`config.mk`:
```
export PLATFORM = ihp-sg13g2
export DESIGN_NAME = ps2_scan_rx_flat
export DESIGN_NICKNAME = d
export VERILOG_FILES = /design/src/rtl/ps2_scan_rx_if.sv /design/src/rtl/ps2_scan_rx.sv /design/src/flat_wrapper.sv
export SDC_FILE = /design/constraint.sdc
export NUM_CORES = 1
export LEC_CHECK = 0
export BUFFER_PORTS_ARGS = -buffer_cell sg13g2_buf_2
export CAP_MARGIN = 10
export CORE_UTILIZATION = 36
export DETAILED_ROUTE_END_ITERATION = 8
export GPL_TIMING_DRIVEN = 0
export PLACE_DENSITY = 0.57
export SLEW_MARGIN = 10
export SYNTH_ARGS = -nofsm -noshare
export SYNTH_HDL_FRONTEND = slang
export SYNTH_SLANG_ARGS = --single-unit
```
`constraint.sdc`:
```
create_clock -name clk -period 1.8 [get_ports clk]
set_input_delay 0.18 -clock clk [delete_from_list [all_inputs] [get_ports clk]]
set_output_delay 0.18 -clock clk [all_outputs]
set_load 0.01 [all_outputs]
```
`src/rtl/ps2_scan_rx_if.sv`:
```
// ps2_scan_rx_if: keyboard line inputs and decoded scan-code outputs of ps2_scan_rx.
// PS2_EXT_FLAG_EN adds the ext_code output.
interface ps2_scan_rx_if;
   logic       ps2_clk;
   logic       ps2_data;
   logic [7:0] scan_code;
   logic       code_valid;
   logic       frame_err;
`ifdef PS2_EXT_FLAG_EN
   logic       ext_code;
   modport master (output ps2_clk, ps2_data, input scan_code, code_valid, frame_err, ext_code);
   modport slave (input ps2_clk, ps2_data, output scan_code, code_valid, frame_err, ext_code);
`else
   modport master (output ps2_clk, ps2_data, input scan_code, code_valid, frame_err);
   modport slave (input ps2_clk, ps2_data, output scan_code, code_valid, frame_err);
`endif
endinterface

```
`src/rtl/ps2_scan_rx.sv`:
```
// ps2_scan_rx: PS/2 keyboard receiver yielding make codes, dropping break sequences.
// Optional macro PS2_EXT_FLAG_EN adds ext_code, the E0-prefix flag registered with scan_code.
module ps2_scan_rx #(
   parameter int FILTER_LEN     = 4,
   parameter int TIMEOUT_CYCLES = 50000
) (
   input logic         clk,
   input logic         rst,
   ps2_scan_rx_if.slave bus
);
   localparam int FW = $clog2(FILTER_LEN);
   localparam int TW = $clog2(TIMEOUT_CYCLES);
   typedef enum logic [1:0] {IDLE, DATA, PARITY, STOP} state_t;
   state_t        state, state_n;
   logic [1:0]    cs, ds;
   logic          fclk, fall, d;
   logic [FW-1:0] fcnt;
   logic [2:0]    cnt, cnt_n;
   logic [7:0]    sh, sh_n, sc;
   logic          par, par_n, brk, brk_n, ext, ext_n, cv, cv_n, fe, fe_n;
   logic [TW-1:0] tcnt, tcnt_n;
   assign d    = ds[1];
   // the falling edge is flagged in the same cycle the filter commits it
   assign fall = fclk & ~cs[1] & (fcnt == FW'(FILTER_LEN - 1));
   assign bus.scan_code  = sc;
   assign bus.code_valid = cv;
   assign bus.frame_err  = fe;
   always_ff @(posedge clk) begin
      if (rst) begin
         cs   <= 2'b11;
         ds   <= 2'b11;
         fclk <= 1'b1;
         fcnt <= '0;
      end else begin
         cs <= {cs[0], bus.ps2_clk};
         ds <= {ds[0], bus.ps2_data};
         if (cs[1] == fclk) fcnt <= '0;
         else if (fcnt == FW'(FILTER_LEN - 1)) begin
            fclk <= cs[1];
            fcnt <= '0;
         end else fcnt <= fcnt + 1'b1;
      end
   end
   always_comb begin
      state_n = state;
      cnt_n   = cnt;
      sh_n    = sh;
      par_n   = par;
      brk_n   = brk;
      ext_n   = ext;
      cv_n    = 1'b0;
      fe_n    = 1'b0;
      tcnt_n  = (state == IDLE) ? '0 : tcnt + 1'b1;
      if (fall) begin
         tcnt_n = '0;
         case (state)
            IDLE: begin
               state_n = d ? IDLE : DATA;
               cnt_n   = '0;
            end
            DATA: begin
               sh_n[cnt] = d;
               cnt_n     = cnt + 3'd1;
               state_n   = (cnt == 3'd7) ? PARITY : DATA;
            end
            PARITY: begin
               par_n   = d;
               state_n = STOP;
            end
            default: begin
               state_n = IDLE;
               if (!(d & (^{sh, par}))) begin
                  fe_n  = 1'b1;
                  brk_n = 1'b0;
                  ext_n = 1'b0;
               end else if (sh == 8'hF0) brk_n = 1'b1;
               else if (sh == 8'hE0) ext_n = 1'b1;
               else if (brk) begin
                  brk_n = 1'b0;
                  ext_n = 1'b0;
               end else begin
                  cv_n  = 1'b1;
                  ext_n = 1'b0;
               end
            end
         endcase
      end else if (state != IDLE && tcnt == TW'(TIMEOUT_CYCLES - 1)) begin
         state_n = IDLE;
         fe_n    = 1'b1;
         brk_n   = 1'b0;
         ext_n   = 1'b0;
         cnt_n   = '0;
         sh_n    = '0;
      end
   end
   always_ff @(posedge clk) begin
      if (rst) begin
         state <= IDLE;
         cnt   <= '0;
         sh    <= '0;
         par   <= 1'b0;
         brk   <= 1'b0;
         ext   <= 1'b0;
         tcnt  <= '0;
         sc    <= 8'h00;
         cv    <= 1'b0;
         fe    <= 1'b0;
      end else begin
         state <= state_n;
         cnt   <= cnt_n;
         sh    <= sh_n;
         par   <= par_n;
         brk   <= brk_n;
         ext   <= ext_n;
         tcnt  <= tcnt_n;
         sc    <= cv_n ? sh : sc;
         cv    <= cv_n;
         fe    <= fe_n;
      end
   end
`ifdef PS2_EXT_FLAG_EN
   logic ec;
   assign bus.ext_code = ec;
   always_ff @(posedge clk) begin
      if (rst) ec <= 1'b0;
      else if (cv_n) ec <= ext;
   end
`endif
endmodule
```
`src/flat_wrapper.sv`:
```
// flat-port wrapper written by rule: the top's interface ports become plain ports
module ps2_scan_rx_flat 
#(
   parameter int FILTER_LEN     = 4,
   parameter int TIMEOUT_CYCLES = 50000
)
  (clk, rst, bus_ps2_clk, bus_ps2_data, bus_scan_code, bus_code_valid, bus_frame_err);
  ps2_scan_rx_if bus_i ();
  input logic clk;
  input logic rst;
  input wire logic [$bits(bus_i.ps2_clk)-1:0] bus_ps2_clk;
  input wire logic [$bits(bus_i.ps2_data)-1:0] bus_ps2_data;
  output wire logic [$bits(bus_i.scan_code)-1:0] bus_scan_code;
  output wire logic [$bits(bus_i.code_valid)-1:0] bus_code_valid;
  output wire logic [$bits(bus_i.frame_err)-1:0] bus_frame_err;
  assign bus_i.ps2_clk = bus_ps2_clk;
  assign bus_i.ps2_data = bus_ps2_data;
  assign bus_scan_code = bus_i.scan_code;
  assign bus_code_valid = bus_i.code_valid;
  assign bus_frame_err = bus_i.frame_err;
  ps2_scan_rx #(.FILTER_LEN(FILTER_LEN), .TIMEOUT_CYCLES(TIMEOUT_CYCLES)) u_core (.clk(clk), .rst(rst), .bus(bus_i));
endmodule
```
`ihp-sg13g2_excerpts/config.mk`:
```
# Excerpt of ihp-sg13g2/config.mk
# The design's config.mk overrides what is set with ?=.
export DONT_USE_CELLS += \
sg13g2_lgcp_1 \
sg13g2_sighold \
sg13g2_slgcp_1 \
sg13g2_dfrbp_2
export IO_PLACER_V ?= Metal2
export IO_PLACER_H ?= Metal3
export CORE_MARGIN ?= 17.5
export PLACE_DENSITY ?= 0.65
export MIN_ROUTING_LAYER    ?= Metal2
export MAX_ROUTING_LAYER    ?= Metal5
```
`ihp-sg13g2_excerpts/tech.lef`:
```
# Excerpt of ihp-sg13g2/lef/sg13g2_tech.lef
LAYER Metal2
  TYPE ROUTING ;
  DIRECTION VERTICAL ;
  PITCH 0.48 ;
  WIDTH 0.20 ;
END Metal2
LAYER Metal3
  TYPE ROUTING ;
  DIRECTION HORIZONTAL ;
  PITCH 0.42 ;
  WIDTH 0.20 ;
END Metal3
LAYER Metal4
  TYPE ROUTING ;
  DIRECTION VERTICAL ;
  PITCH 0.48 ;
  WIDTH 0.20 ;
END Metal4
LAYER Metal5
  TYPE ROUTING ;
  DIRECTION HORIZONTAL ;
  PITCH 0.42 ;
  WIDTH 0.20 ;
END Metal5
# Excerpt of ihp-sg13g2/lef/sg13g2_stdcell.lef
SITE CoreSite
  CLASS CORE ;
  SIZE 0.48 BY 3.78 ;
END CoreSite
```
`ihp-sg13g2_excerpts/setRC.tcl`:
```
# Excerpt of ihp-sg13g2/setRC.tcl
# kohm/um and pF/um, for estimates until the routed wires are extracted.
set_layer_rc -layer Metal2 -resistance 2.53519E-03 -capacitance 1.69121E-04
set_layer_rc -layer Metal3 -resistance 1.54329E-03 -capacitance 1.82832E-04
set_layer_rc -layer Metal4 -resistance 6.31424E-04 -capacitance 1.66454E-04
set_layer_rc -layer Metal5 -resistance 6.84051E-04 -capacitance 8.57431E-05
set_wire_rc -signal -resistance 2.07259E-03 -capacitance 1.73072E-04
set_wire_rc -clock -resistance 2.48603E-03 -capacitance 1.44812E-04
```
`ihp-sg13g2_excerpts/cells.lib`:
```
/* Parts of the Liberty data used for synthesis and timing (excerpt, values as in the source).
   Cells: for some kinds of gate, the type with the most total area after synthesis (run 1). It also
   covers part of the worst setup path after layout (run 1). Some of that path's arcs have their
   delay table, in full. Where several tables fit an arc's edges, the slowest sets its delay; tables
   that set no delay on this path are left out. Everything else is left out. */
/* ihp-sg13g2/lib/sg13g2_stdcell_typ_1p20V_25C.lib */
library (sg13g2_stdcell_typ_1p20V_25C) {
  delay_model : table_lookup;
  capacitive_load_unit (1,pf);
  leakage_power_unit : "1pW";
  time_unit : "1ns";
  voltage_unit : "1V";
  input_threshold_pct_fall : 50;
  input_threshold_pct_rise : 50;
  nom_temperature : 25;
  nom_voltage : 1.2;
  output_threshold_pct_fall : 50;
  output_threshold_pct_rise : 50;
  slew_lower_threshold_pct_fall : 20;
  slew_lower_threshold_pct_rise : 20;
  slew_upper_threshold_pct_fall : 80;
  slew_upper_threshold_pct_rise : 80;
  operating_conditions (sg13g2_stdcell_typ_1p20V_25C) {
    process : 1;
    temperature : 25;
    voltage : 1.2;
  }
  lu_table_template (TIMING_DELAY_7x7ds1) {
    variable_1 : input_net_transition;
    variable_2 : total_output_net_capacitance;
  }
  cell (sg13g2_a21o_1) {
    area : 12.7008;
    pin (X) {
      direction : "output";
      function : "((A1*A2)+B1)";
      timing () {
        related_pin : "B1";
        timing_sense : positive_unate;
        timing_type : combinational;
        when : "(A1 * !A2)";
        cell_fall (TIMING_DELAY_7x7ds1) {
          index_1 ("0.0186, 0.0966, 0.174, 0.3294, 0.6408, 1.263, 2.5074");
          index_2 ("0.001, 0.0234, 0.039, 0.0648, 0.108, 0.18, 0.3");
          values ( \
            "0.0901402, 0.154753, 0.190701, 0.248833, 0.345181, 0.505336, 0.771759", \
            "0.12255, 0.187535, 0.223801, 0.282021, 0.378277, 0.538487, 0.805015", \
            "0.146158, 0.212662, 0.249121, 0.307515, 0.404032, 0.564307, 0.83072", \
            "0.180788, 0.24963, 0.286374, 0.344934, 0.441959, 0.602351, 0.869126", \
            "0.228856, 0.303456, 0.340949, 0.39918, 0.496167, 0.656833, 0.923722", \
            "0.291131, 0.376099, 0.414691, 0.472539, 0.569275, 0.729958, 0.997325", \
            "0.370661, 0.475097, 0.517637, 0.578478, 0.676273, 0.835808, 1.10286" \
          );
        }
      }
    }
    pin (A1) {
      direction : "input";
      capacitance : 0.00271758;
    }
    pin (A2) {
      direction : "input";
      capacitance : 0.00280734;
    }
    pin (B1) {
      direction : "input";
      capacitance : 0.00263163;
    }
  }
  cell (sg13g2_and4_1) {
    area : 14.5152;
    pin (X) {
      direction : "output";
      function : "(A*B*C*D)";
      timing () {
        related_pin : "C";
        timing_sense : positive_unate;
        timing_type : combinational;
        cell_rise (TIMING_DELAY_7x7ds1) {
          index_1 ("0.0186, 0.0966, 0.174, 0.3294, 0.6408, 1.263, 2.5074");
          index_2 ("0.001, 0.0234, 0.039, 0.0648, 0.108, 0.18, 0.3");
          values ( \
            "0.135677, 0.218892, 0.264012, 0.336482, 0.456441, 0.65585, 0.988265", \
            "0.163985, 0.247489, 0.292928, 0.36531, 0.48539, 0.684994, 1.01794", \
            "0.185561, 0.270213, 0.315775, 0.388469, 0.508559, 0.708161, 1.04128", \
            "0.219531, 0.307341, 0.353256, 0.42628, 0.546785, 0.74646, 1.07889", \
            "0.270197, 0.363509, 0.410133, 0.483019, 0.603446, 0.803371, 1.13614", \
            "0.337828, 0.445484, 0.495133, 0.56716, 0.688023, 0.887675, 1.21953", \
            "0.431613, 0.562597, 0.6174, 0.694354, 0.817206, 1.01706, 1.35046" \
          );
        }
      }
    }
    pin (A) {
      direction : "input";
      capacitance : 0.00236977;
    }
    pin (B) {
      direction : "input";
      capacitance : 0.00249579;
    }
    pin (C) {
      direction : "input";
      capacitance : 0.00249119;
    }
    pin (D) {
      direction : "input";
      capacitance : 0.00249915;
    }
  }
  cell (sg13g2_dfrbpq_1) {
    area : 48.9888;
    cell_leakage_power : 510.516;
    pin (Q) {
      direction : "output";
      function : "IQ";
    }
    pin (CLK) {
      direction : "input";
      capacitance : 0.00276968;
    }
    pin (D) {
      direction : "input";
      capacitance : 0.00141962;
    }
    pin (RESET_B) {
      direction : "input";
      capacitance : 0.00508666;
    }
    ff (IQ,IQN) {
      clear : "RESET_B'";
      clocked_on : "CLK";
      next_state : "D";
    }
  }
  cell (sg13g2_nand3_1) {
    area : 9.072;
    cell_leakage_power : 87.1848;
    pin (Y) {
      direction : "output";
      function : "!(A*B*C)";
    }
    pin (A) {
      direction : "input";
      capacitance : 0.00287977;
    }
    pin (B) {
      direction : "input";
      capacitance : 0.00300949;
    }
    pin (C) {
      direction : "input";
      capacitance : 0.00297917;
    }
  }
  cell (sg13g2_nor2_1) {
    area : 7.2576;
    cell_leakage_power : 82.9235;
    pin (Y) {
      direction : "output";
      function : "!(A+B)";
    }
    pin (A) {
      direction : "input";
      capacitance : 0.00304068;
    }
    pin (B) {
      direction : "input";
      capacitance : 0.00291906;
    }
  }
  cell (sg13g2_o21ai_1) {
    area : 9.072;
    cell_leakage_power : 126.64;
    pin (Y) {
      direction : "output";
      function : "!((A1+A2)*B1)";
    }
    pin (A1) {
      direction : "input";
      capacitance : 0.00337155;
    }
    pin (A2) {
      direction : "input";
      capacitance : 0.0033406;
    }
    pin (B1) {
      direction : "input";
      capacitance : 0.00320963;
    }
  }
}
```
# Word level (Yosys, flattened, before mapping)
# Index checks and enable logic that the tools add are counted.
totals:
  reg_bits: 48
  romBits: 0
  mem_bits_rw: 0
  input_bits: 4
  out_inout_bits: 10
  mem_count: 0
  latch_bits: 0
  word_cells: 79
classes:
  multipliers: 0
  n_mux: 30
  add_sub_neg: 3
  shift: 0
  n_eq_ne: 12
  n_reduce_logical: 14
  n_div: 0
  magnitude_cmp: 2
  bitwise: 5
ops:
  columns: ["op", "n"]
  rows:
  - ["$mux 8", 3]
  - ["$mux 1", 18]
  - ["$add 16x1->16 const B", 1]
  - ["$eq 16x16->1 const B", 1]
  - ["$eq 8x8->1 const B", 2]
  - ["$reduce_or 3->1", 3]
  - ["$reduce_xor 9->1", 1]
  - ["$bwmux 8", 1]
  - ["$reduce_and 2->1", 4]
  - ["$mux 2", 3]
  - ["$mux 3", 2]
  - ["$pmux 2 s3", 1]
  - ["$pmux 3 s2", 1]
  - ["$eq 2x2->1 const B", 2]
  - ["$lt 3x4->1 const B", 1]
  - ["$ne 2x2->1 const B", 2]
  - ["$ne 4x4->1 const B", 1]
  - ["$reduce_bool 2->1", 2]
  - ["$add 3x1->3 const B", 1]
  - ["$and 1x1->1", 3]
  - ["$demux 1 s3", 1]
  - ["$eq 3x3->1 const B", 1]
  - ["$ge 3x1->1 const B", 1]
  - ["$ne 3x3->1 const B", 1]
  - ["other kinds (7)", 9]

# Depth between registers and ports, before layout
# Gate-level depths: netlist (run 1).
logic_depth:
  depth_word: 7
  depth_mapped: 7
  mapped_depth_nobuf: 6

# Worst setup path before layout (run 1)
# OpenSTA, ideal clock, no wires.
synth_path:
  path_kind: "register to register"
  start: "register u_core.tcnt[0]"
  end: "register u_core.sh[0]"
  period_less_slack_ps: 1237
  t_required_ps: 1681
  setup_slack_ps: 563
  arrival_ps: 1118
  path_stages_with_launch: 7
  setup_ps: 119
  n_path_buf: 0
  path_cell_list: "dfrbpq_1 > and4_2 > and4_1 > nand4_1 > nand2_2 > a21oi_1 > a21o_1"
synth_via:
  elab_chain_len: 4
synth_lines:
  columns: ["item", "line_no", "source"]
  rows:
  - ["start: declaration", "ps2_scan_rx.sv:21", "logic [TW-1:0] tcnt, tcnt_n;"]
  - ["start signal: assignment", "ps2_scan_rx.sv:115", "tcnt <= tcnt_n;"]
  - ["$eq 16x16->1", "ps2_scan_rx.sv:87", "end else if (state != IDLE && tcnt == TW'(TIMEOUT_CYCLES - 1)) begin"]
  - ["$logic_and 1x1->1", "ps2_scan_rx.sv:87", null]
  - ["$reduce_bool 2->1 (no source line)", null, null]
  - ["$reduce_and 2->1 (no source line)", null, null]
  - ["end signal: assignment", "ps2_scan_rx.sv:111", "sh <= sh_n;"]
  - ["end: declaration", "ps2_scan_rx.sv:19", "logic [7:0] sh, sh_n, sc;"]
# Every way passes these cells.
# A chain may end at the register's enable or synchronous reset.

# Final worst setup path (run 1)
layout_path:
  start: "register u_core.tcnt[0]"
  end: "register u_core.sh[3]"
# Same word-level chain as after synthesis.

# Use of the excerpt's cells after synthesis (run 1)
synth_cells_by_type:
  columns: ["cell_type", "n", "total_area_um2"]
  rows:
  - ["dfrbpq_1", 48, 2351.5]
  - ["o21ai_1", 24, 217.7]
  - ["nor2_1", 27, 196.0]
  - ["nand3_1", 20, 181.4]
  - ["a21o_1", 9, 114.3]
  - ["and4_1", 1, 14.5]
  - ["other types (26)", 129, 1329.9]
  - ["all cells", 258, 4405.3]

# Worst setup path after layout (run 1), arc by arc
# Extracted parasitics: loads include the wires, and delays are computed at the effective capacitance, not at the whole load.
layout_path_start:
  path_kind: "register to register"
  launch_clk_at_ns: 0.2269
layout_arcs:
  columns: ["cell_type", "pins", "edges", "input_wire_delay_ns", "input_slew_ns", "load_pF", "arc_delay_ns", "t_out_ns"]
  rows:
  - ["dfrbpq_1", "CLK->Q", "rise->rise", 0.0000, 0.0434, 0.0224, 0.2306, 0.4574]
  - ["and4_2", "B->X", "rise->rise", 0.0002, 0.0978, 0.0228, 0.2344, 0.6921]
  - ["and4_1", "C->X", "rise->rise", 0.0003, 0.0791, 0.0092, 0.1880, 0.8804]
  - ["nand4_1", "C->Y", "rise->fall", 0.0001, 0.0605, 0.0317, 0.3384, 1.2189]
  - ["nand2_2", "B->Y", "fall->rise", 0.0005, 0.3681, 0.0282, 0.1701, 1.3896]
  - ["a21oi_1", "A1->Y", "rise->fall", 0.0004, 0.1338, 0.0034, 0.0899, 1.4798]
  - ["a21o_1", "B1->X", "fall->fall", 0.0000, 0.0594, 0.0039, 0.1155, 1.5953]
layout_capture:
  arrival_ns: 1.5954
  t_required_ns: 1.9171
  setup_slack_ns: 0.3218

==> flow_summary.json, run 1 <==
{
  "ant_nets": 0,
  "path_cells": "and4_2 -> and4_1 -> nand4_1 -> nand2_2 -> a21oi_1 -> a21o_1",
  "critical_path_depth": 6,
  "cap_violations": 0,
  "worst-path-buf-inv": 0,
  "placementRows": 28,
  "start_util": 0.3787,
  "synth-xor-area-share": 0.07908,
  "drt_iter0_markers": 131,
  "antenna_cells": 0,
  "firstDrtPassIters": 4,
  "max_clock_freq_mhz": 676.5,
  "leakagePower_nw": 428.3,
  "ys_ff_latch": 48,
  "cp.required_ns": 1.92,
  "die_h_um": 145.6,
  "grt_pass1_vias": 1906,
  "path_clk_slew_ns": 0.04,
  "h-tree-depth": 3,
  "die_w_um": 145.6,
  "syn_avg_cell_area_um2": 17.08,
  "wl_per_cell_um": 19.66,
  "dr_wl_metal3_um": 2781,
  "wl_um": 6568,
  "r2r-start": "u_core.tcnt[0]$_SDFF_PP0_",
  "syn-cell-area_um2": 4405,
  "yosys_most_used_dff": "dfrbpq_1",
  "worst_slew_pin_slew_ns": 0.3681,
  "cp.arrival_ns": 1.60,
  "hp-class": "primary input to flip-flop",
  "cts.sinks": 48,
  "dr_wl_metal4_um": 106,
  "finalSetupViolCount": 0,
  "fin_crit_ns": 1.478,
  "vias_per_cell": 5.473,
  "pre_cts_ws_ns": 0.3136,
  "synth_mux_area_frac": 0.008237,
  "antenna_found_initial": 0,
  "overflow": 0,
  "cp_slowest_cell": "nand4_1",
  "endpoint_kind": "flip-flop",
  "setup_tns_ns": 0,
  "nNetsFinal": 340,
  "yosys.area_share.simple": 0.2479,
  "powerDensity_nw_per_um2": 369.6,
  "final_cell_count_no_fill": 334,
  "cts_made_buffers": 9,
  "grt_start_max_net_pins": 9,
  "synth-compound-area-share": 0.1050,
  "reg2reg_depth": 6,
  "min_from": "bus_ps2_data",
  "clk_latency_ns": 0.23,
  "holdPathStages": 2,
  "wl_metal2_um": 3680,
  "fp.coreArea_um2": 11630,
  "crit_fanout": 7,
  "synth_comb_area_leader": "simple AND/OR/NAND/NOR gates",
  "slowest_delay_ns": 0.34,
  "worstSetupPathType": "flip-flop to flip-flop",
  "cts_setup_buffers": 0,
  "io_buffers": 13,
  "crit_path_start_kind": "flip-flop",
  "place.gp.congestion": 0.4468,
  "drc": 0,
  "cts_root_buffer": "buf_4",
  "r2r_end": "u_core.sh[3]$_SDFFE_PP0P_",
  "min_to": "u_core.ds[0]$_SDFF_PP1_",
  "period_share": 0.8212,
  "fill_cells": 712,
  "area_delta_synth_final_pct": 14.54,
  "totalPowerFinal_mw": 1.865,
  "grt_pass1_wl_um": 11000,
  "nWellTaps": 0,
  "slew_headroom": 0.8532,
  "syn_inst": 258,
  "r2r_slack_ns": 0.32,
  "yosysUniqueCellTypes": 32,
  "layout_common_cells": "48 x dfrbpq_1, 48 x tiehi, 27 x nor2_1",
  "rsz0062_at_grt": "false",
  "critPathTopFamily": "simple AND/OR/NAND/NOR gates",
  "clock_path_buffers": 2,
  "finalHoldViolations": 0,
  "cts_tree": "done",
  "pin_count": 14,
  "hpwl_um": 5084,
  "drive_gt1_frac": 0.08383,
  "setup_ws_ns": 0.3218,
  "finClkSkew_ns": 0.002543,
  "dpl.cell_count": 325,
  "fanout_violations": 0,
  "dieArea_um2": 21210,
  "outcome": "complete, no violations",
  "slew_violations": 0,
  "synth_seq_area_share": 0.5338,
  "yosysWarnings": 1,
  "vias": 1828,
  "hold_buffers": 0,
  "peakVddDrop_mv": 2.633,
  "track_usage": 0.04555,
  "ctsResizeCount": 0
}
-- cell families after synthesis --
| kind of cell | Yosys count |
|---|---|
| AO/OA/AOI/OAI | 46 |
| multiplexers | 2 |
| AND/OR/NAND/NOR | 121 |
| XOR/XNOR | 24 |
| other | 1 |
| buffers and inverters | 16 |
| flip-flops | 48 |
-- registers in the layout, indices dropped and copies added, names as in the netlist --
register               flops
u_core.tcnt               16
u_core.sh                  8
u_core.state               2
u_core.brk                 1
u_core.cs                  2
u_core.cnt                 3
u_core.ds                  2
u_core.fcnt                2
u_core.fclk                1
u_core.par                 1
u_core.bus.frame_err       1
u_core.bus.code_valid      1
u_core.bus.scan_code       8
-- cell usage after synthesis, types with 2 or more instances --
master	number	area [µm²]
nor2b_1	5	45.36
or2_1	7	63.50
nand3_1	20	181.4
or3_1	4	50.80
a21oi_1	10	90.72
nand2b_1	7	63.50
and2_1	7	63.50
mux2_1	2	36.29
a21o_1	9	114.3
inv_1	7	38.10
xor2_1	12	174.2
buf_1	8	58.06
nand3b_1	3	38.10
dfrbpq_1	48	2351
nand4_1	6	65.32
nor3_1	7	63.50
nand2_1	20	145.2
xnor2_1	12	174.2
nor2_1	27	196.0
o21ai_1	24	217.7
a221oi_1	2	29.03
-- how the worst max path moves through the flow --
stage	startpoint	to	slack, ns
4_1_cts	u_core.tcnt[0]$_SDFF_PP0_	u_core.sh[3]$_SDFFE_PP0P_	0.30
5_1_grt	u_core.fcnt[0]$_SDFF_PP0_	u_core.cnt[1]$_SDFFE_PP0P_	0.17
3_5_place_dp	u_core.tcnt[0]$_SDFF_PP0_	u_core.sh[3]$_SDFFE_PP0P_	0.31
3_3_place_gp	u_core.tcnt[0]$_SDFF_PP0_	u_core.sh[3]$_SDFFE_PP0P_	0.31
6_report	u_core.tcnt[0]$_SDFF_PP0_	u_core.sh[3]$_SDFFE_PP0P_	0.32
2_1_floorplan	u_core.tcnt[0]$_SDFF_PP0_	u_core.sh[0]$_SDFFE_PP0P_	0.56
-- layer usage --
layer | GRT usage | share of wire
Metal3 | 0.07015 | 0.42
Metal2 | 0.1179 | 0.56
Metal5 | 0 | 0
Metal4 | 0 | 0.016
-- worst register-to-register path: cells and delay by family (launching register included) --
family             cells  stage delay (ns)
and+or+nand+nor        4             0.93
DFF                    1             0.23
AOI/OAI and AO/OA      2             0.21
-- report_power, final --
group | switching [mW] | internal [mW]
Combinational | 0.0212 | 0.00627
Clock | 0.220 | 0.184
Sequential | 0.00188 | 1.43
-- area by class of cell --
class | count | area (µm²) | share of cell area
flip-flops and latches | 48 | 2351 | 0.4660
clock buffers | 9 | 130.6 | 0.02589
tie cells | 48 | 348.4 | 0.06904
repair buffers | 20 | 168.7 | 0.03344
plain buffers | 8 | 58.06 | 0.01151
multi-input cells | 193 | 1940 | 0.3844
inverters | 8 | 48.99 | 0.009709
-- stage by stage --
| step | hold WS, ns | cell area [µm²] | utilization |
|---|---|---|---|
| global route | 0.08613 | 5046 | 0.4337 |
| global placement | 0.2682 | 4864 | 0.4181 |
| finish | 0.1146 | 5046 | 0.4337 |
| detailed placement | 0.2710 | 4915 | 0.4225 |
| CTS | 0.09855 | 5046 | 0.4337 |
| floorplan | 0.2664 | 4746 | - |
(Power assumes the default switching activity.)
==> run 2, diff against run 1 <==
Clock period 1.8 ns to 1.5 ns, I/O delays scaled along.
==> run 2 against run 1 <==
Total power rose by 20%. Highest routed layer unchanged. Setup slack got worse by 0.17 ns. Clock power rose by 21%. First-iteration DRC count rose by 0.76%. Sequential cell count did not move. Combinational power rose by 20%. Sequential power rose by 20%. Global-route usage did not move. Register-to-register slack got worse by 0.17 ns.
==> flow_summary.json, run 2 (synthesis gave the netlist of run 1 again) <==
{
  "die_h_um": 145.6,
  "rsz0062_at_grt": "false",
  "path_common_cell": "nand4_1",
  "fin_crit_ns": 1.348,
  "firstDrtPassIters": 4,
  "cts_made_buffers": 9,
  "path_clk_slew_ns": 0.05,
  "cp.arrival_ns": 1.46,
  "fp.coreArea_um2": 11630,
  "peakVddDrop_mv": 3.158,
  "finalSetupViolCount": 0,
  "grt_pass1_wl_um": 11000,
  "finalHoldViolations": 0,
  "crit_fanout": 5,
  "critPathTopFamily": "simple AND/OR/NAND/NOR gates",
  "min_from": "bus_ps2_data",
  "crit_path_start_kind": "flip-flop",
  "antenna_cells": 0,
  "cts.sinks": 48,
  "min_to": "u_core.ds[0]$_SDFF_PP1_",
  "drive_gt1_frac": 0.1012,
  "crit_start": "u_core.tcnt[0]$_SDFF_PP0_",
  "clk_latency_ns": 0.23,
  "cts_tree": "done",
  "worstSetupPathType": "flip-flop to flip-flop",
  "path_cells": "and4_2 -> nand4_1 -> nor2_2 -> nand4_1 -> xor2_1 -> nor2_1",
  "setup_tns_ns": 0,
  "nNetsFinal": 342,
  "wl_um": 6622,
  "place.gp.congestion": 0.4468,
  "period_share": 0.8988,
  "wl_per_cell_um": 19.71,
  "pin_count": 14,
  "endpoint_kind": "flip-flop",
  "placed_cell_area_um2": 4915,
  "cap_violations": 0,
  "worst-path-buf-inv": 0,
  "powerDensity_nw_per_um2": 440.0,
  "grt_pass1_vias": 1906,
  "hold_buffers": 0,
  "dr_wl_metal4_um": 91,
  "worst_slew_pin_slew_ns": 0.2422,
  "outcome": "complete, no violations",
  "antenna_found_initial": 0,
  "vias_per_cell": 5.497,
  "holdPathStages": 2,
  "drc": 0,
  "cp.required_ns": 1.61,
  "cts_root_buffer": "buf_4",
  "fanout_violations": 0,
  "dr_wl_metal3_um": 2788,
  "io_buffers": 13,
  "track_usage": 0.04555,
  "slew_violations": 0,
  "drt_iter0_markers": 132,
  "area_delta_synth_final_pct": 15.57,
  "dieArea_um2": 21210,
  "hp-class": "primary input to flip-flop",
  "die_w_um": 145.6,
  "start_util": 0.3787,
  "slew_headroom": 0.9034,
  "reg2reg_depth": 6,
  "placementRows": 28,
  "r2r_slack_ns": 0.15,
  "largest_register_ffs": 16,
  "fill_cells": 715,
  "wl_metal2_um": 3742,
  "hpwl_um": 5084,
  "max_clock_freq_mhz": 741.8,
  "h-tree-depth": 3,
  "overflow": 0,
  "cp_slowest_cell": "nand4_1",
  "clock_path_buffers": 2,
  "vias": 1847,
  "slowest_delay_ns": 0.25,
  "nWellTaps": 0,
  "ant_nets": 0,
  "finClkSkew_ns": 0.004519,
  "largest_register": "u_core.tcnt",
  "grt_start_max_net_pins": 9,
  "leakagePower_nw": 425.1,
  "totalPowerFinal_mw": 2.240,
  "r2r-start": "u_core.tcnt[0]$_SDFF_PP0_",
  "layout_common_cells": "48 x dfrbpq_1, 48 x tiehi, 27 x nor2_1",
  "finish.instance_area_um2": 5091,
  "r2r_end": "u_core.tcnt[12]$_SDFF_PP0_"
}
## run 2: cell types whose count changed in the layout (fill, tap and decap cells not counted), sizes merged
cell,delta
buf,+2
## run 2: worst max path at each step
stage	end	slack, ns	depth (start not counted)
after floorplan	u_core.sh[0]$_SDFFE_PP0P_	0.26	6
after global placement	u_core.sh[3]$_SDFFE_PP0P_	0.01	6
after detailed placement	u_core.sh[3]$_SDFFE_PP0P_	0.01	6
after CTS	u_core.sh[3]$_SDFFE_PP0P_	0.003	6
after global routing	u_core.tcnt[11]$_SDFF_PP0_	0.002	6
final	u_core.tcnt[12]$_SDFF_PP0_	0.15	6
## run 2: repair_timing
action	CTS	global route
setup buffers	0	2
gates resized for setup	0	5
setup endpoints to repair	0	25
## run 2: stage by stage
| stage | hold WS [ns] | std cells | util | setup slack [ns] |
|---|---|---|---|---|
| floorplan | 0.2552 | 305 | - | 0.2632 |
| detailed placement | 0.2710 | 325 | 0.4225 | 0.01360 |
| global placement | 0.2682 | 318 | 0.4181 | 0.009540 |
| finish | 0.08465 | 336 | 0.4376 | 0.1519 |
| global route | 0.05613 | 336 | 0.4376 | 0.001990 |
| CTS | 0.06855 | 334 | 0.4337 | 0.003059 |
## run 2: layout make-up
| type | instances | area (µm²) | share of cell area |
|---|---|---|---|
| Multi-Input combinational cell | 193 | 1961 | 0.3852 |
| Timing Repair Buffer | 22 | 192.3 | 0.03778 |
| Inverter | 8 | 48.99 | 0.009622 |
| Sequential cell | 48 | 2351 | 0.4619 |
| Clock buffer | 9 | 130.6 | 0.02566 |
| Buffer | 8 | 58.06 | 0.01140 |
| Tie cell | 48 | 348.4 | 0.06842 |
## run 2: worst reg2reg max path, stage by stage (launching register included)
cell	delay (ns)
dfrbpq_1	0.23
and4_2	0.23
nand4_1	0.25
nor2_2	0.18
nand4_1	0.16
xor2_1	0.12
nor2_1	0.05
## run 2: where the power goes
group | internal (mW) | switching, mW | total (mW)
logic | 0.00753 | 0.0255 | 0.0331
clock network | 0.221 | 0.266 | 0.487
registers | 1.72 | 0.00251 | 1.72
total | 1.95 | 0.294 | 2.24
## run 2: per-layer routing
layer	part of all wire	track usage	vias up
Metal3	0.42	0.07015	28
Metal2	0.57	0.1179	787
Metal1	-	-	1032
Metal5	0	0	-
Metal4	0.014	0	0
==> run 3, diff against run 2 <==
Settings changed: CORE_ASPECT_RATIO set to 0.75, CORE_MARGIN set to 24.
==> run 3 against run 2 <==
Combinational power about the same. Total power up 0.70%. First-iteration DRC count down 41%. Critical path type unchanged. Critical endpoint is now u_core.bus.scan_code[7]$_SDFFE_PP0P_.
==> flow_summary.json, run 3 (synthesis gave the netlist of run 1 again) <==
{
  "cts_made_buffers": 9,
  "io_buffers": 13,
  "reg2reg_depth": 10,
  "clock_path_buffers": 2,
  "multiInputGateArea_um2": 1961,
  "slew_violations": 0,
  "cap_violations": 0,
  "track_usage": 0.04024,
  "min_to": "u_core.cs[0]$_SDFF_PP1_",
  "antenna_found_initial": 0,
  "start_util": 0.3803,
  "pin_count": 14,
  "max_clock_freq_mhz": 723.9,
  "rsz0062_at_grt": "false",
  "endpoint_kind": "flip-flop",
  "grt_start_max_net_pins": 9,
  "fanout_violations": 0,
  "fp.coreArea_um2": 11580,
  "min_from": "bus_ps2_clk",
  "finalSetupViolCount": 0,
  "vias": 1900,
  "cts_root_buffer": "buf_4",
  "cp.required_ns": 1.62,
  "powerDensity_nw_per_um2": 440.6,
  "pre_cts_ws_ns": 0.007470,
  "finClkSkew_ns": 0.006420,
  "totalPowerFinal_mw": 2.256,
  "h-tree-depth": 3,
  "grt_pass1_vias": 1937,
  "cts_tree": "done",
  "placed_cell_area_um2": 4915,
  "setup_ws_ns": 0.1185,
  "overflow": 0,
  "cp.arrival_ns": 1.50,
  "period_share": 0.9210,
  "dieArea_um2": 25270,
  "r2r-start": "u_core.state[1]$_SDFFE_PP0P_",
  "hpwl_um": 5404,
  "drt_iter0_markers": 78,
  "hold_buffers": 0,
  "crit_path_start_kind": "flip-flop",
  "vias_per_cell": 5.572,
  "worst_slew_pin_slew_ns": 0.2537,
  "nWellTaps": 0,
  "seqCellArea_um2": 2351,
  "nNetsFinal": 347,
  "wl_per_cell_um": 20.90,
  "slew_headroom": 0.8988,
  "layout_common_cells": "48 x dfrbpq_1, 48 x tiehi, 27 x nor2_1",
  "placementRows": 24,
  "area_delta_synth_final_pct": 16.23,
  "die_h_um": 143.8,
  "outcome": "complete, no violations",
  "largest_register": "u_core.tcnt",
  "wl_um": 7127,
  "largest_register_ffs": 16,
  "fin_crit_ns": 1.381,
  "clk_latency_ns": 0.24,
  "finish.instance_area_um2": 5120,
  "drc": 0,
  "fill_cells": 718,
  "r2r_end": "u_core.bus.scan_code[7]$_SDFFE_PP0P_",
  "antenna_cells": 0,
  "hp-class": "primary input to flip-flop",
  "holdPathStages": 2,
  "setup_tns_ns": 0,
  "grt_pass1_wl_um": 11330,
  "leakagePower_nw": 418.4,
  "die_w_um": 175.7,
  "drive_gt1_frac": 0.09677,
  "place.gp.congestion": 0.4745,
  "ant_nets": 0,
  "finalHoldViolations": 0,
  "cts.sinks": 48,
  "whs_ns": 0.08120,
  "worstSetupPathType": "flip-flop to flip-flop",
  "firstDrtPassIters": 4,
  "peakVddDrop_mv": 3.585,
  "crit_fanout": 8,
  "path_clk_slew_ns": 0.05,
  "r2r_slack_ns": 0.12
}
==> run 3: timing repair <==
| item | CTS | global route |
|---|---|---|
| gates resized for setup | 0 | 4 |
| endpoints found under the setup margin | 3 | 16 |
| pin swaps | 0 | 2 |
| setup buffers | 3 | 4 |
| endpoints found under the hold margin | 0 | 0 |
==> run 3: cell type report <==
| type | instances | share of cell area |
|---|---|---|
| inverters | 8 | 0.009568 |
| tie cells | 48 | 0.06804 |
| plain buffers | 8 | 0.01134 |
| multi-input cells | 193 | 0.3831 |
| clock buffers | 9 | 0.02551 |
| flip-flops and latches | 48 | 0.4592 |
| repair buffers | 27 | 0.04323 |
==> run 3: metrics by stage <==
stage | util | std cells
2_1_floorplan | - | 305
3_3_place_gp | 0.4200 | 318
3_5_place_dp | 0.4243 | 325
4_1_cts | 0.4377 | 337
5_1_grt | 0.4420 | 341
6_report | 0.4420 | 341
==> run 3: worst max-delay path by stage <==
stage | start | cells past startpoint | to | slack [ns]
3_3_place_gp | u_core.tcnt[0]$_SDFF_PP0_ | 6 | u_core.sh[3]$_SDFFE_PP0P_ | 0.02
5_1_grt | u_core.state[1]$_SDFFE_PP0P_ | 10 | u_core.bus.scan_code[7]$_SDFFE_PP0P_ | 0.007
3_5_place_dp | u_core.tcnt[0]$_SDFF_PP0_ | 6 | u_core.sh[3]$_SDFFE_PP0P_ | 0.007
2_1_floorplan | u_core.tcnt[0]$_SDFF_PP0_ | 6 | u_core.sh[0]$_SDFFE_PP0P_ | 0.26
6_report | u_core.state[1]$_SDFFE_PP0P_ | 10 | u_core.bus.scan_code[7]$_SDFFE_PP0P_ | 0.12
4_1_cts | u_core.state[1]$_SDFFE_PP0P_ | 9 | u_core.bus.scan_code[3]$_SDFFE_PP0P_ | 0.01
==> run 3: per-layer routing <==
layer,routed length [µm],track usage,vias to the layer above
Metal5,11,0,-
Metal1,-,-,1043
Metal4,100,0,2
Metal3,3721,0.07857,35
Metal2,3293,0.08232,820
==> run 3: critical path, cell delays in order, from the launching register on <==
cell	delay, ns
dfrbpq_1	0.18
buf_1	0.16
nand3b_1	0.14
nor3_2	0.14
buf_1	0.11
nand2_1	0.05
mux2_1	0.11
buf_1	0.07
buf_1	0.14
nand2b_1	0.12
nand2_1	0.04
==> run 3: where the power goes <==
group / internal, mW / switching [mW]
Sequential: 1.72 / 0.00242
Clock: 0.221 / 0.283
Combinational: 0.00752 / 0.0255
Total: 1.94 / 0.311
